### src/rtl/write_merge_buffer.sv
// Single-line write-combining buffer: merges byte-masked CPU writes to one line, then drains the full line.
// Optional read-forwarding of buffered words is compiled in with WRITE_MERGE_BUFFER_RD_FWD_EN.
module write_merge_buffer #(
  parameter int unsigned WORD_W     = 16,
  parameter int unsigned LINE_WORDS = 8,
  parameter int unsigned ADDR_W     = 12,
  localparam int unsigned BE_W      = WORD_W / 8,
  localparam int unsigned IDX_W     = $clog2(LINE_WORDS),
  localparam int unsigned LINE_W    = WORD_W * LINE_WORDS,
  localparam int unsigned LMASK_W   = LINE_W / 8
) (
  input  logic               clk,
  input  logic               rst,
  input  logic               cpu_write,
  input  logic [ADDR_W-1:0]  cpu_line_addr,
  input  logic [IDX_W-1:0]   cpu_index,
  input  logic [BE_W-1:0]    cpu_wmask,
  input  logic [WORD_W-1:0]  cpu_wdata,
  output logic               cpu_resp,
  input  logic               flush,
  output logic               out_valid,
  output logic [ADDR_W-1:0]  out_line_addr,
  output logic [LINE_W-1:0]  out_data,
  output logic [LMASK_W-1:0] out_bmask,
  input  logic               out_ready,
  output logic               busy,
  input  logic [ADDR_W-1:0]  rd_line_addr,
  input  logic [IDX_W-1:0]   rd_index,
  output logic               rd_hit,
  output logic [WORD_W-1:0]  rd_data,
  output logic [BE_W-1:0]    rd_bmask
);

  typedef enum logic [1:0] {EMPTY, MERGE, DRAIN} state_t;

  state_t              state;
  state_t              state_nxt;
  logic [ADDR_W-1:0]   line_addr;
  logic [LINE_W-1:0]   line_data;
  logic [LMASK_W-1:0]  line_mask;
  logic [LINE_W-1:0]   merged_data;
  logic [LMASK_W-1:0]  merged_mask;
  logic                addr_match;
  logic                wr_accept;

  assign addr_match = (cpu_line_addr == line_addr);
  assign wr_accept  = !rst && cpu_write &&
                      ((state == EMPTY) || ((state == MERGE) && addr_match));

  // State register
  always_ff @(posedge clk) begin
    if (rst) begin
      state <= EMPTY;
    end else begin
      state <= state_nxt;
    end
  end

  // Next-state logic; a conflicting write or flush closes the line
  always_comb begin
    state_nxt = state;
    case (state)
      EMPTY: begin
        if (cpu_write) state_nxt = MERGE;
      end
      MERGE: begin
        if ((cpu_write && !addr_match) || flush) state_nxt = DRAIN;
      end
      DRAIN: begin
        if (out_ready) state_nxt = EMPTY;
      end
      default: state_nxt = EMPTY;
    endcase
  end

  // Output decode; everything is forced quiet while rst is high
  always_comb begin
    cpu_resp      = 1'b0;
    out_valid     = 1'b0;
    busy          = 1'b0;
    out_line_addr = '0;
    out_data      = '0;
    out_bmask     = '0;
    if (!rst) begin
      cpu_resp      = wr_accept;
      out_valid     = (state == DRAIN);
      busy          = (state != EMPTY);
      out_line_addr = line_addr;
      out_data      = line_data;
      out_bmask     = line_mask;
    end
  end

  // Byte-lane merge of the incoming word into the current line image
  always_comb begin
    merged_data = line_data;
    merged_mask = line_mask;
    for (int i = 0; i < int'(LINE_WORDS); i++) begin
      for (int b = 0; b < int'(BE_W); b++) begin
        if ((IDX_W'(i) == cpu_index) && cpu_wmask[b]) begin
          merged_data[(i*BE_W+b)*8 +: 8] = cpu_wdata[b*8 +: 8];
          merged_mask[i*BE_W+b]          = 1'b1;
        end
      end
    end
  end

  // Line storage: cleared on reset and on a completed drain
  always_ff @(posedge clk) begin
    if (rst) begin
      line_addr <= '0;
      line_data <= '0;
      line_mask <= '0;
    end else if ((state == DRAIN) && out_ready) begin
      line_data <= '0;
      line_mask <= '0;
    end else if (wr_accept) begin
      line_addr <= cpu_line_addr;
      line_data <= merged_data;
      line_mask <= merged_mask;
    end
  end

`ifdef WRITE_MERGE_BUFFER_RD_FWD_EN
  logic [WORD_W-1:0] rd_word;
  logic [BE_W-1:0]   rd_wmask;
  logic              rd_match;

  always_comb begin
    rd_word  = '0;
    rd_wmask = '0;
    for (int i = 0; i < int'(LINE_WORDS); i++) begin
      if (IDX_W'(i) == rd_index) begin
        rd_word  = line_data[i*WORD_W +: WORD_W];
        rd_wmask = line_mask[i*BE_W +: BE_W];
      end
    end
  end

  assign rd_match = !rst && (state != EMPTY) && (rd_line_addr == line_addr) && (|rd_wmask);

  always_comb begin
    rd_hit   = 1'b0;
    rd_data  = '0;
    rd_bmask = '0;
    if (rd_match) begin
      rd_hit   = 1'b1;
      rd_data  = rd_word;
      rd_bmask = rd_wmask;
    end
  end
`else
  logic unused_rd;
  assign unused_rd = ^{rd_line_addr, rd_index};
  assign rd_hit    = 1'b0;
  assign rd_data   = '0;
  assign rd_bmask  = '0;
`endif

endmodule
### config.mk
export PLATFORM = ihp-sg13g2
export DESIGN_NAME = write_merge_buffer
export DESIGN_NICKNAME = d
export VERILOG_FILES = /design/src/rtl/write_merge_buffer.sv
export SDC_FILE = /design/constraint.sdc
export NUM_CORES = 1
export LEC_CHECK = 0
export BUFFER_PORTS_ARGS = -buffer_cell sg13g2_buf_2
export CELL_PAD_IN_SITES_DETAIL_PLACEMENT = 1
export CELL_PAD_IN_SITES_GLOBAL_PLACEMENT = 1
export CORE_MARGIN = 17
export CORE_UTILIZATION = 30
export CTS_CLUSTER_SIZE = 7
export DETAILED_ROUTE_END_ITERATION = 8
export PLACE_DENSITY = 0.71
export REMOVE_ABC_BUFFERS = 1
export SETUP_SLACK_MARGIN = 0.05
export SYNTH_ARGS = -nofsm -noshare
export SYNTH_HDL_FRONTEND = slang
export SYNTH_SLANG_ARGS = --single-unit
### constraint.sdc
create_clock -name clk -period 3.8 [get_ports clk]
set_clock_uncertainty 0.2 [all_clocks]
set_input_delay 1.14 -clock clk [delete_from_list [all_inputs] [get_ports clk]]
set_output_delay 1.14 -clock clk [all_outputs]
set_load 0.05 [all_outputs]
After elaboration in Yosys (flattened, before gate mapping)
Index checks and enable logic that the tools add are counted.
Cells by class
  eq/ne operators: 13
  mux-type cells: 10
  bitwise operators: 1
  reductions and logical operators: 47
Operator list (number)
  $mux W128: 1
  $reduce_and A2 Y1: 17
  $logic_and A1 B1 Y1: 21
  $mux W16: 1
  $eq A12 B12 Y1: 1
  $eq A3 B3 Y1 const A: 4
  $mux W12: 1
  $eq A2 B3 Y1 const A: 2
  $mux W2: 3
  $pmux W2 S3: 1
  $ne A2 B2 Y1 const B: 2
  $eq A1 B3 Y1 const A: 1
  $logic_not A3 Y1: 1
  $mux W1: 3
  $reduce_and A3 Y1: 1
  $eq A2 B1 Y1 const B: 1
  $eq A2 B2 Y1 const B: 1
  $logic_not A1 Y1: 2
  $logic_not A2 Y1: 1
  $logic_or A1 B1 Y1: 2
  $ne A2 B1 Y1 const B: 1
  $reduce_bool A2 Y1: 1
  $reduce_or A2 Y1: 1
  $not A1 Y1: 1
Storage, ports and cells
  bits in registers: 158

Longest topological paths before layout
Gate-level depths: netlist (run 1).
  word-level depth: 6
  depth in mapped cells: 8
  depth with buffers taken out: 5

Worst setup path after synthesis (run 1)
Ideal clock, no wire load.
  path type: input-to-output
  start: in cpu_line_addr[2]
  end: out cpu_resp
  arrival time: 2065 ps
  required time: 2460 ps
  path slack: 395 ps
  stages on the path: 8
  path buffers: 3
  path through: xnor2_1 nand4_1 buf_2 or3_1 a21o_1 buf_4 buf_8 inv_1
Between the ends
  word-level cells in the longest chain between the ends: 5
Ends and longest elaborated chain
  start: declaration: line 15  | input logic [ADDR_W-1:0] cpu_line_addr,
  $eq A12 B12 Y1: line 46  | assign addr_match = (cpu_line_addr == line_addr);
  $logic_and A1 B1 Y1: line 48  | ((state == EMPTY) || ((state == MERGE) && addr_match));
  $logic_or A1 B1 Y1: line 48
  $logic_and A1 B1 Y1: line 47  | assign wr_accept = !rst && cpu_write &&
  $mux W1: line 84  | if (!rst) begin
  end: declaration: line 19  | output logic cpu_resp,
No other way between the ends.

Final worst setup path (run 1)
  start: in cpu_line_addr[11]
  end: out cpu_resp
Same word-level chain as after synthesis.

==> summary.md, run 1 <==
| Metric | Value |
|---|---|
| Run status | `complete, but fails checks` |
| Failing checks | `fanout limit` |
| Via count | `6,114` |
| Post-CTS setup buffers | `0` |
| DR pass1 iterations | `4` |
| Syn_area_per_cell | `18.32 sq um` |
| Vias in the first global route | `6,974` |
| First-pass GRT wire length | `52,790 microns` |
| Die X | `257.7 microns` |
| Die Span Y | `257.7 microns` |
| Hold Buf Count CTS | `0` |
| Antenna fix cells | `0` |
| Antenna-violating nets left | `0` |
| Endpoints failing hold | `0` |
| Final instance area | `0.01939 sq mm` |
| Layout area overhead | `29.22%` |
| Worst reg2reg setup slack | `1.55 ns` |
| Area after DPL | `0.01788 sq mm` |
| Die Area | `0.06639 sq mm` |
| CTS clk-pin slew, worst paths | `0.03 ns` |
| Post-synth top cells | `dfrbpq_1 (158), and2_1 (145), nor2b_1 (142)` |
| Crit Path Class | `in2out` |
| DP Worst Slack | `0.2681 ns` |
| Most common cell in the synthesized netlist | `dfrbpq_1` |
| Clock sink count | `158` |
| Worst-path maximum fanout | `6` |
| RSZ-0062 raised after global routing | `false` |
| Max-Cap Viols | `0` |
| # IOs | `231` |
| Pin count of the biggest net entering global routing | `17` |
| Clk root buf | `buf_8` |
| Library cells used by synthesis | `28` |
| Max Slew Vio Count | `0` |
| Drt via density | `4.955` |
| Max-Slew Margin vs Limit | `0.7130` |
| CP Data Arrival Time | `2.18 ns` |
| GRT Total Usage | `0.07015` |
| Core area | `0.04893 sq mm` |
| Post-CTS sizing | `0` |
| Ys flop type | `dfrbpq_1` |
| Final setup viols | `0` |
| Setup WS post-layout | `0.2799 ns` |
| GRT overflow | `0` |
| Post-Synthesis Cell Area | `0.01501 sq mm` |
| Syn Inst Count | `819` |
| Pins over their fanout limit | `1` |
| Fin nets | `1,287` |
| Share of the synthesized area in the top cell type | `0.5158` |
| Iteration-0 DRC Markers | `176` |
| Pwr/cell area | `224.1 mW/mm^2` |
| Startpoint types | `input pin` |
| Final WL | `35,710 microns` |
| Tapcells | `0` |
| Setup TNS | `0 ns` |
| Rows | `58` |
| Metal3 wire len | `15,430 microns` |
| Seq/Total Area, Yosys | `0.5158` |
| Routed wl Metal4 | `177 microns` |
| Post-synthesis sequential element count | `158` |
| DRC Markers | `0` |
| Antenna violations before repair | `0` |
| Post-layout min period | `3.520 ns` |
| Setup crit end kind | `output pin` |
| Worst-Skew Late Latency | `0.37 ns` |
| Share of cells above drive strength 1 | `0.2123` |
| Worst Path Required | `2.46 ns` |
| Area contributors post-synth | `dfrbpq_1 (52%), mux2_1 (17%), and2_1 (8.8%)` |
| Hold Crit Class | `reg2reg` |
| Initial core utilization | `0.3067` |
| Wire length on Metal2 | `20,100 microns` |
| Max H-tree Level | `5` |
| RD Place Congestion | `0.5347` |
| Hpwl dp | `27,870 microns` |
| Wirelength per Cell | `28.94 microns` |
| Dominant cell type by area after synthesis | `dfrbpq_1` |
| CTS buffer count | `49` |
| Peak VDD IR | `0.004402 V` |
| Final worst-path cycle share | `0.9264` |
| Worst-Margin Slew | `0.7195 ns` |
| CTS tree | `done` |
| Synth warn | `1` |
| Top Layer Used | `Metal4` |
| Leak pwr | `1854 nW` |
| Final core occ | `0.3963` |
| Port bufs | `196` |
| Max Freq | `0.2841 GHz` |
| Max clock buf depth | `3` |
[placed cells by master, fill, tap and decap left out, types with 23 or more instances in the layout]
master,count
and2_1,145
buf_1,75
mux2_1,140
nor2b_1,142
tiehi,158
buf_2,207
a21oi_1,23
dfrbpq_1,158
inv_1,24
buf_8,35
[state kept, by name, summed over array words and instances (netlist names)]
signal / count
state: 2
line_mask: 16
line_data: 128
line_addr: 12
[per-layer routing]
layer,up-vias,GRT usage
Metal4,0,0.0006492
Metal3,21,0.1118
Metal1,3406,-
Metal5,-,0
Metal2,2687,0.1744
[final cells by class]
type	instances	area, sq um
Clock inverter	2	10.89
Tie cell	177	1285
Fill cell	3413	29540
Sequential cell	158	7740
Inverter	22	119.8
Clock buffer	49	1504
Multi-Input combinational cell	541	6249
Timing Repair Buffer	285	2484
[where the power goes]
part | switching (mW) | internal [mW]
Combinational | 0.154 | 0.0715
Sequential | 0.00872 | 2.28
Clock | 0.579 | 1.25
[worst paths after layout]
kind | depth (start not counted) | end | start
setup / recovery | 7 | cpu_resp | cpu_line_addr[11]
hold / removal | 2 | line_mask[2] | line_mask[2]
setup reg to reg | 7 | line_data[27] | line_addr[2]
hold reg to reg | 2 | line_mask[2] | line_mask[2]
[worst max-delay path, cell delays in order]
cell and delay, ns:
buf_2 0.06, xnor2_1 0.08, nand4_1 0.25, or3_1 0.22, a21o_1 0.22, inv_1 0.05
buf_2 0.15
[kinds of logic after synthesis]
kind of cell    share of synthesized area
other cells                     0.0009672
mux                                0.1693
compound gates                    0.02538
xor+xnor                          0.01161
buf+inv                           0.06686
simple gates                       0.2101
flops                              0.5158
[metrics by stage]
stage	total power, mW	cells	hold slack [ns]
final	4.345	1234	0.09638
after global routing	4.486	1234	0.1109
after CTS	4.379	1234	0.09917
after detailed placement	2.534	1183	0.09009
after global placement	2.529	1181	0.08594
after floorplan	2.437	898	0.07403
No activity file was read; power rests on OpenSTA's default activity.
==> run 2, diff against run 1 <==
Settings changed: CORE_UTILIZATION 30 to 47, PLACE_DENSITY 0.71 to 0.95.
==> run 2 against run 1 <==
The flow still finishes with violations (fanout limit); worst setup slack lost 0.072 ns; largest cell class unchanged; largest power group unchanged; global-route usage increased by 3.5 points; final cell count shrank 0.65%; die area is 32% lower; clock power is essentially flat; critical endpoint unchanged.
==> summary.md, run 2 (synthesized netlist as in run 1, its figures left out) <==
| Metric | Value |
|---|---|
| Run status | `complete, but fails checks` |
| Failing checks | `fanout limit` |
| CTS buffer count | `49 (unchanged)` |
| RD Place Congestion | `0.5516 (+3.2%)` |
| Die Span Y | `212.7 microns (-17%)` |
| Clock sink count | `158 (unchanged)` |
| Final WL | `35,900 microns (+0.53%)` |
| Post-CTS sizing | `0 (unchanged)` |
| Share of cells above drive strength 1 | `0.2113 (-0.001062)` |
| RSZ-0062 raised after global routing | `false` |
| Final worst-path cycle share | `0.9453 (+0.01899)` |
| Final core occ | `0.6236 (+0.2273)` |
| Hold Crit Class | `reg2reg` |
| Max Slew Vio Count | `0 (unchanged)` |
| Biggest regs | `line_data x128, line_mask x16, line_addr x12` |
| Antenna violations before repair | `0 (unchanged)` |
| CTS clk-pin slew, worst paths | `0.02 ns (about the same)` |
| Vias in the first global route | `7,096 (+1.7%)` |
| Hold Worst Slack | `0.09459 ns (-0.001791 ns)` |
| Worst r2r src | `state[0]` |
| Pint | `3.598 mW (about the same)` |
| Via count | `6,503 (+6.4%)` |
| Crit Path Class | `in2out` |
| Max-Cap Viols | `0 (unchanged)` |
| Rows | `46 (-21%)` |
| Worst-Margin Slew | `0.6505 ns (-0.06899 ns)` |
| Post-CTS setup buffers | `0 (unchanged)` |
| DRC Markers | `0 (unchanged)` |
| GRT Total Usage | `0.1048 (+0.03461)` |
| Pin count of the biggest net entering global routing | `17 (unchanged)` |
| Max clock buf depth | `3 (unchanged)` |
| Peak VDD IR | `0.003655 V (-17%)` |
| Layout area overhead | `28.67%` |
| Commonest non-fill, non-tap cell in the layout | `buf_2` |
| Placed Cells | `1,175 (-0.68%)` |
| Pins over their fanout limit | `1 (unchanged)` |
| Die X | `212.7 microns (-17%)` |
| First-pass GRT wire length | `53,860 microns (+2.0%)` |
| GRT overflow | `0 (unchanged)` |
| Max H-tree Level | `5 (unchanged)` |
| # IOs | `231 (unchanged)` |
| Metal3 wire len | `14,750 microns (-4.4%)` |
| Final setup viols | `0 (unchanged)` |
| Max-Slew Margin vs Limit | `0.7406 (+0.02751)` |
| Endpoints failing hold | `0 (unchanged)` |
| Worst-Skew Late Latency | `0.37 ns (about the same)` |
| Setup crit end kind | `output pin` |
| Worst-path maximum fanout | `7 (+1)` |
| Setup WS post-layout | `0.2077 ns (-0.07217 ns)` |
| Antenna-violating nets left | `0 (unchanged)` |
| Power share of the sequential group | `0.529 (+0.002)` |
| DR pass1 iterations | `4 (unchanged)` |
| Leak pwr | `721.6 nW (-61%)` |
| Die Area | `0.04524 sq mm (-32%)` |
| Antenna fix cells | `0 (unchanged)` |
| Wirelength per Cell | `29.28 microns (+1.2%)` |
| CTS tree | `done` |
| CP Data Arrival Time | `2.25 ns (+0.07 ns)` |
| Iteration-0 DRC Markers | `327 (+86%)` |
| Post-layout min period | `3.592 ns (+0.07217 ns)` |
| Number of flip-flops in the largest register | `128 (unchanged)` |
| Routed wl Metal4 | `362 microns (+100%)` |
| DP Worst Slack | `0.2094 ns (-0.05867 ns)` |
| Most flop-heavy register | `line_data` |
| Worst Path Required | `2.46 ns (about the same)` |
| Hold Crit Start | `line_mask[5]` |
| Pwr/cell area | `224.0 mW/mm^2 (about the same)` |
| Port bufs | `196 (unchanged)` |
| Clock group share of total power | `0.418 (-0.003)` |
| Hold Buf Count CTS | `0 (unchanged)` |
| Switching power | `0.7268 mW (-2.1%)` |
| Wire length on Metal2 | `20,780 microns (+3.4%)` |
| Tapcells | `0 (unchanged)` |
| Max Freq | `0.2784 GHz (-2.0%)` |
| Clk root buf | `buf_8` |
| Initial core utilization | `0.4846 (+0.1780)` |
| Post-Layout Cell Count | `1,226 (-0.65%)` |
| Net switching fraction of the power | `0.1680 (-0.002735)` |
| Core area | `0.03096 sq mm (-37%)` |
| CP startpoint | `cpu_line_addr[11]` |
| Final-layout fill cell count | `2,020 (-41%)` |
| Drt via density | `5.304 (+7.1%)` |
| Fin nets | `1,279 (-0.62%)` |
| Most frequent cells in the layout | `buf_2 (206), dfrbpq_1 (158), tiehi (158)` |
| Hpwl dp | `27,680 microns (-0.69%)` |
| Startpoint types | `input pin` |
| Comb pwr share | `0.053 (about the same)` |
[run 2: cell count changes in the layout (fill, tap and decap cells not counted)]
| cell | delta |
|---|---|
| buf_1 | -5 |
| buf_2 | -1 |
| buf_4 | -1 |
| buf_8 | -1 |
[run 2: metal layers]
layer	part of all wire	up-vias	track usage
Metal5	0	-	0
Metal4	0.010	0	0.00009766
Metal3	0.41	66	0.1534
Metal2	0.58	3053	0.2795
Metal1	-	3384	-
[run 2: cell type report]
cell class,instances,area (sq um),share of cell area
Clock inverter,2,10.89,0.0005638
Timing Repair Buffer,277,2400,0.1243
Tie cell,177,1285,0.06653
Sequential cell,158,7740,0.4009
Multi-Input combinational cell,541,6249,0.3236
Clock buffer,49,1504,0.07790
Inverter,22,119.8,0.006202
[run 2: through the flow]
step / TNS, ns / total power, mW / instance area (sq um)
3_3_place_gp: 0 / 2.519 / 17790
6_report: 0 / 4.326 / 19310
4_1_cts: 0 / 4.335 / 19310
5_1_grt: 0 / 4.438 / 19310
2_1_floorplan: -57.52 / 2.437 / 15390
3_5_place_dp: 0 / 2.528 / 17790
[run 2: worst paths after layout]
kind / end / slack [ns] / cells past startpoint
worst max-delay path: cpu_resp / 0.21 / 7
worst min register to register: line_mask[5] / 0.09 / 2
worst min-delay path: line_mask[5] / 0.09 / 2
worst max register to register: line_data[124] / 1.59 / 8
[run 2: critical path, stage by stage]
cell and delay [ns]:
buf_2 0.06, xnor2_1 0.09, nand4_1 0.27, or3_1 0.24
a21o_1 0.25, inv_1 0.06, buf_2 0.15
[run 2: power groups by stage]
stage | Sequential [mW] | Combinational (mW) | Clock, mW
after floorplan | 2.31 | 0.131 | 0
after global placement | 2.31 | 0.211 | 0
after detailed placement | 2.31 | 0.219 | 0
after CTS | 2.29 | 0.222 | 1.82
after global routing | 2.29 | 0.249 | 1.90
final | 2.29 | 0.228 | 1.81
==> run 3, diff against run 2 <==
Settings changed: CORE_UTILIZATION 47 to 45.
==> run 3 against run 2 <==
The run still ends with fanout limit unresolved; die area grew 3.7%; first-iteration DRC count rose by 4.0%; sequential power about the same; wire length shrank 0.37%; combinational power about the same.
==> summary.md, run 3 (synthesized netlist as in run 1, its figures left out) <==
| Metric | Value |
|---|---|
| Worst reg2reg setup slack | `1.59 ns (about the same)` |
| Pwr/cell area | `224.6 mW/mm^2 (+0.26%)` |
| Reg2Reg Depth | `7 (-1)` |
| Switching power | `0.7329 mW (+0.84%)` |
| Commonest non-fill, non-tap cell in the layout | `buf_2` |
| Number of flip-flops in the largest register | `128 (unchanged)` |
| Final setup viols | `0 (unchanged)` |
| Die Area | `0.04692 sq mm (+3.7%)` |
| Max Slew Vio Count | `0 (unchanged)` |
| Final-layout fill cell count | `2,134 (+5.6%)` |
| Power share of the sequential group | `0.529 (about the same)` |
| WHS Path Cells | `2 (unchanged)` |
| Peak VDD IR | `0.002194 V (-40%)` |
| GRT overflow | `0 (unchanged)` |
| Comb pwr share | `0.052 (about the same)` |
| Hold Buf Count CTS | `0 (unchanged)` |
| First-pass GRT wire length | `54,560 microns (+1.3%)` |
| Antenna fix cells | `0 (unchanged)` |
| Max-Slew Margin vs Limit | `0.7401 (about the same)` |
| Iteration-0 DRC Markers | `340 (+4.0%)` |
| Clock sink count | `158 (unchanged)` |
| Final WL | `35,770 microns (-0.37%)` |
| Max Freq | `0.2829 GHz (+1.6%)` |
| Failing checks | `fanout limit` |
| Vias in the first global route | `7,205 (+1.5%)` |
| DRC Markers | `0 (unchanged)` |
| Area after DPL | `0.01777 sq mm (-0.15%)` |
| Worst path bufs/invs | `3 (unchanged)` |
| Final core occ | `0.5966 (-0.02699)` |
| Hold path endpoint | `line_mask[11]` |
| CTS clk-pin slew, worst paths | `0.02 ns (about the same)` |
| Top Family by Delay on Critical Path | `simple AND/OR/NAND/NOR gates` |
| Final worst-path cycle share | `0.9302 (-0.01511)` |
| CP Data Arrival Time | `2.19 ns (-0.06 ns)` |
| Biggest regs | `line_data x128, line_mask x16, line_addr x12` |
| Clk root buf | `buf_8` |
| Pint | `3.597 mW (about the same)` |
| Crit-path slowest cell | `nand4_1` |
| Worst Path Required | `2.46 ns (about the same)` |
| Initial core utilization | `0.4643 (-0.02032)` |
| # IOs | `231 (unchanged)` |
| CTS buffer count | `49 (unchanged)` |
| Post-layout min period | `3.535 ns (-0.05741 ns)` |
| Endpoints failing hold | `0 (unchanged)` |
| Setup TNS | `0 ns (unchanged)` |
| RSZ-0062 raised after global routing | `false` |
| Worst-Margin Slew | `0.6518 ns (+0.001257 ns)` |
| Worst-path maximum fanout | `3 (-4)` |
| Layout area overhead | `28.48%` |
| GRT Total Usage | `0.1012 (-0.003595)` |
| Port bufs | `196 (unchanged)` |
| Fin nets | `1,275 (-0.31%)` |
| Antenna-violating nets left | `0 (unchanged)` |
| Tapcells | `0 (unchanged)` |
| Pins over their fanout limit | `1 (unchanged)` |
| Max clock buf depth | `3 (unchanged)` |
| Max H-tree Level | `5 (unchanged)` |
| Rows | `47 (+2.2%)` |
| Post-CTS setup buffers | `0 (unchanged)` |
| Setup crit end kind | `output pin` |
| Drt via density | `5.199 (-2.0%)` |
| Most flop-heavy register | `line_data` |
| Post-Layout Cell Count | `1,222 (-0.33%)` |
| Worst r2r src | `line_addr[6]` |
| Core area | `0.03232 sq mm (+4.4%)` |
| Most common cell on crit path | `buf_2` |
| Hold Worst Slack | `0.09381 ns (-0.0007842 ns)` |
| Final instance area | `0.01928 sq mm (-0.14%)` |
| Hold Crit Start | `line_mask[11]` |
| Clock group share of total power | `0.419 (about the same)` |
| Startpoint types | `input pin` |
| Antenna violations before repair | `0 (unchanged)` |
| Max-Cap Viols | `0 (unchanged)` |
| Post-CTS sizing | `0 (unchanged)` |
| Slowest stage delay, CP | `0.28 ns (about the same)` |
| Share of cells above drive strength 1 | `0.2079 (-0.003400)` |
| Placed Cells | `1,171 (-0.34%)` |
| Pin count of the biggest net entering global routing | `17 (unchanged)` |
| Hpwl dp | `27,790 microns (+0.41%)` |
| CTS tree | `done` |
| Die X | `216.6 microns (+1.8%)` |
| Hold Crit Class | `reg2reg` |
| RR Endpoint | `line_data[93]` |
| RD Place Congestion | `0.5439 (-1.4%)` |
| Die Span Y | `216.6 microns (+1.8%)` |
| Wirelength per Cell | `29.27 microns (about the same)` |
| Critical-path cell list | `buf_2 > xnor2_1 > nand4_1 > or3_1 > a21o_1 > inv_1 > buf_2` |
| Net switching fraction of the power | `0.1692 (+0.001211)` |
| Run status | `complete, but fails checks` |
| Worst-Skew Late Latency | `0.37 ns (about the same)` |
| DR pass1 iterations | `4 (unchanged)` |
| Via count | `6,353 (-2.3%)` |
| Crit Path Class | `in2out` |
| Leak pwr | `810.1 nW (+12%)` |
| Most frequent cells in the layout | `buf_2 (199), dfrbpq_1 (158), tiehi (158)` |
-- run 3: metrics by stage --
step                power [mW]  worst slack, ns
finish                   4.331           0.2651
global route             4.439           0.1420
CTS                      4.339           0.2076
detailed placement       2.527           0.2107
global placement         2.519           0.3582
floorplan                2.437          -0.4497
-- run 3: final cells by class --
cell class,count,area [sq um],area share
clock buffers,49,1504,0.07801
clock inverters,2,10.89,0.0005646
inverters,22,119.8,0.006211
multi-input cells,541,6249,0.3241
flip-flops and latches,158,7740,0.4014
tie cells,177,1285,0.06662
repair buffers,273,2373,0.1231
-- run 3: worst reg2reg max path: cells and delay by family (launching register included) --
family / cells / stage delay [ns]
and+or+nand+nor: 2 / 0.74
buffers and inverters: 2 / 0.41
AOI/OAI and AO/OA: 1 / 0.27
DFF: 1 / 0.20
muxes: 1 / 0.16
xor gates and xnor gates: 1 / 0.12
-- run 3: power groups by stage --
| stage | clock, mW | combinational, mW | sequential (mW) |
|---|---|---|---|
| 2_1_floorplan | 0 | 0.131 | 2.31 |
| 3_3_place_gp | 0 | 0.211 | 2.31 |
| 3_5_place_dp | 0 | 0.218 | 2.31 |
| 4_1_cts | 1.83 | 0.221 | 2.29 |
| 5_1_grt | 1.90 | 0.248 | 2.29 |
| 6_report | 1.82 | 0.226 | 2.29 |
-- run 3: per-layer routing --
layer   vias to the layer above  routed length [microns]  track usage
Metal1                     3389                        -            -
Metal5                        -                        0            0
Metal3                       73                    14200       0.1483
Metal2                     2891                    20830       0.2667
Metal4                        0                      727     0.003537
-- run 3: worst max-delay path by stage --
stage / from / to / slack, ns / cells past startpoint
after floorplan: rst / line_data[104] / -0.45 / 3
after global placement: cpu_line_addr[11] / cpu_resp / 0.36 / 7
after detailed placement: cpu_line_addr[6] / cpu_resp / 0.21 / 7
after CTS: cpu_line_addr[6] / cpu_resp / 0.21 / 7
after global routing: cpu_line_addr[6] / cpu_resp / 0.14 / 7
final: cpu_line_addr[6] / cpu_resp / 0.27 / 7
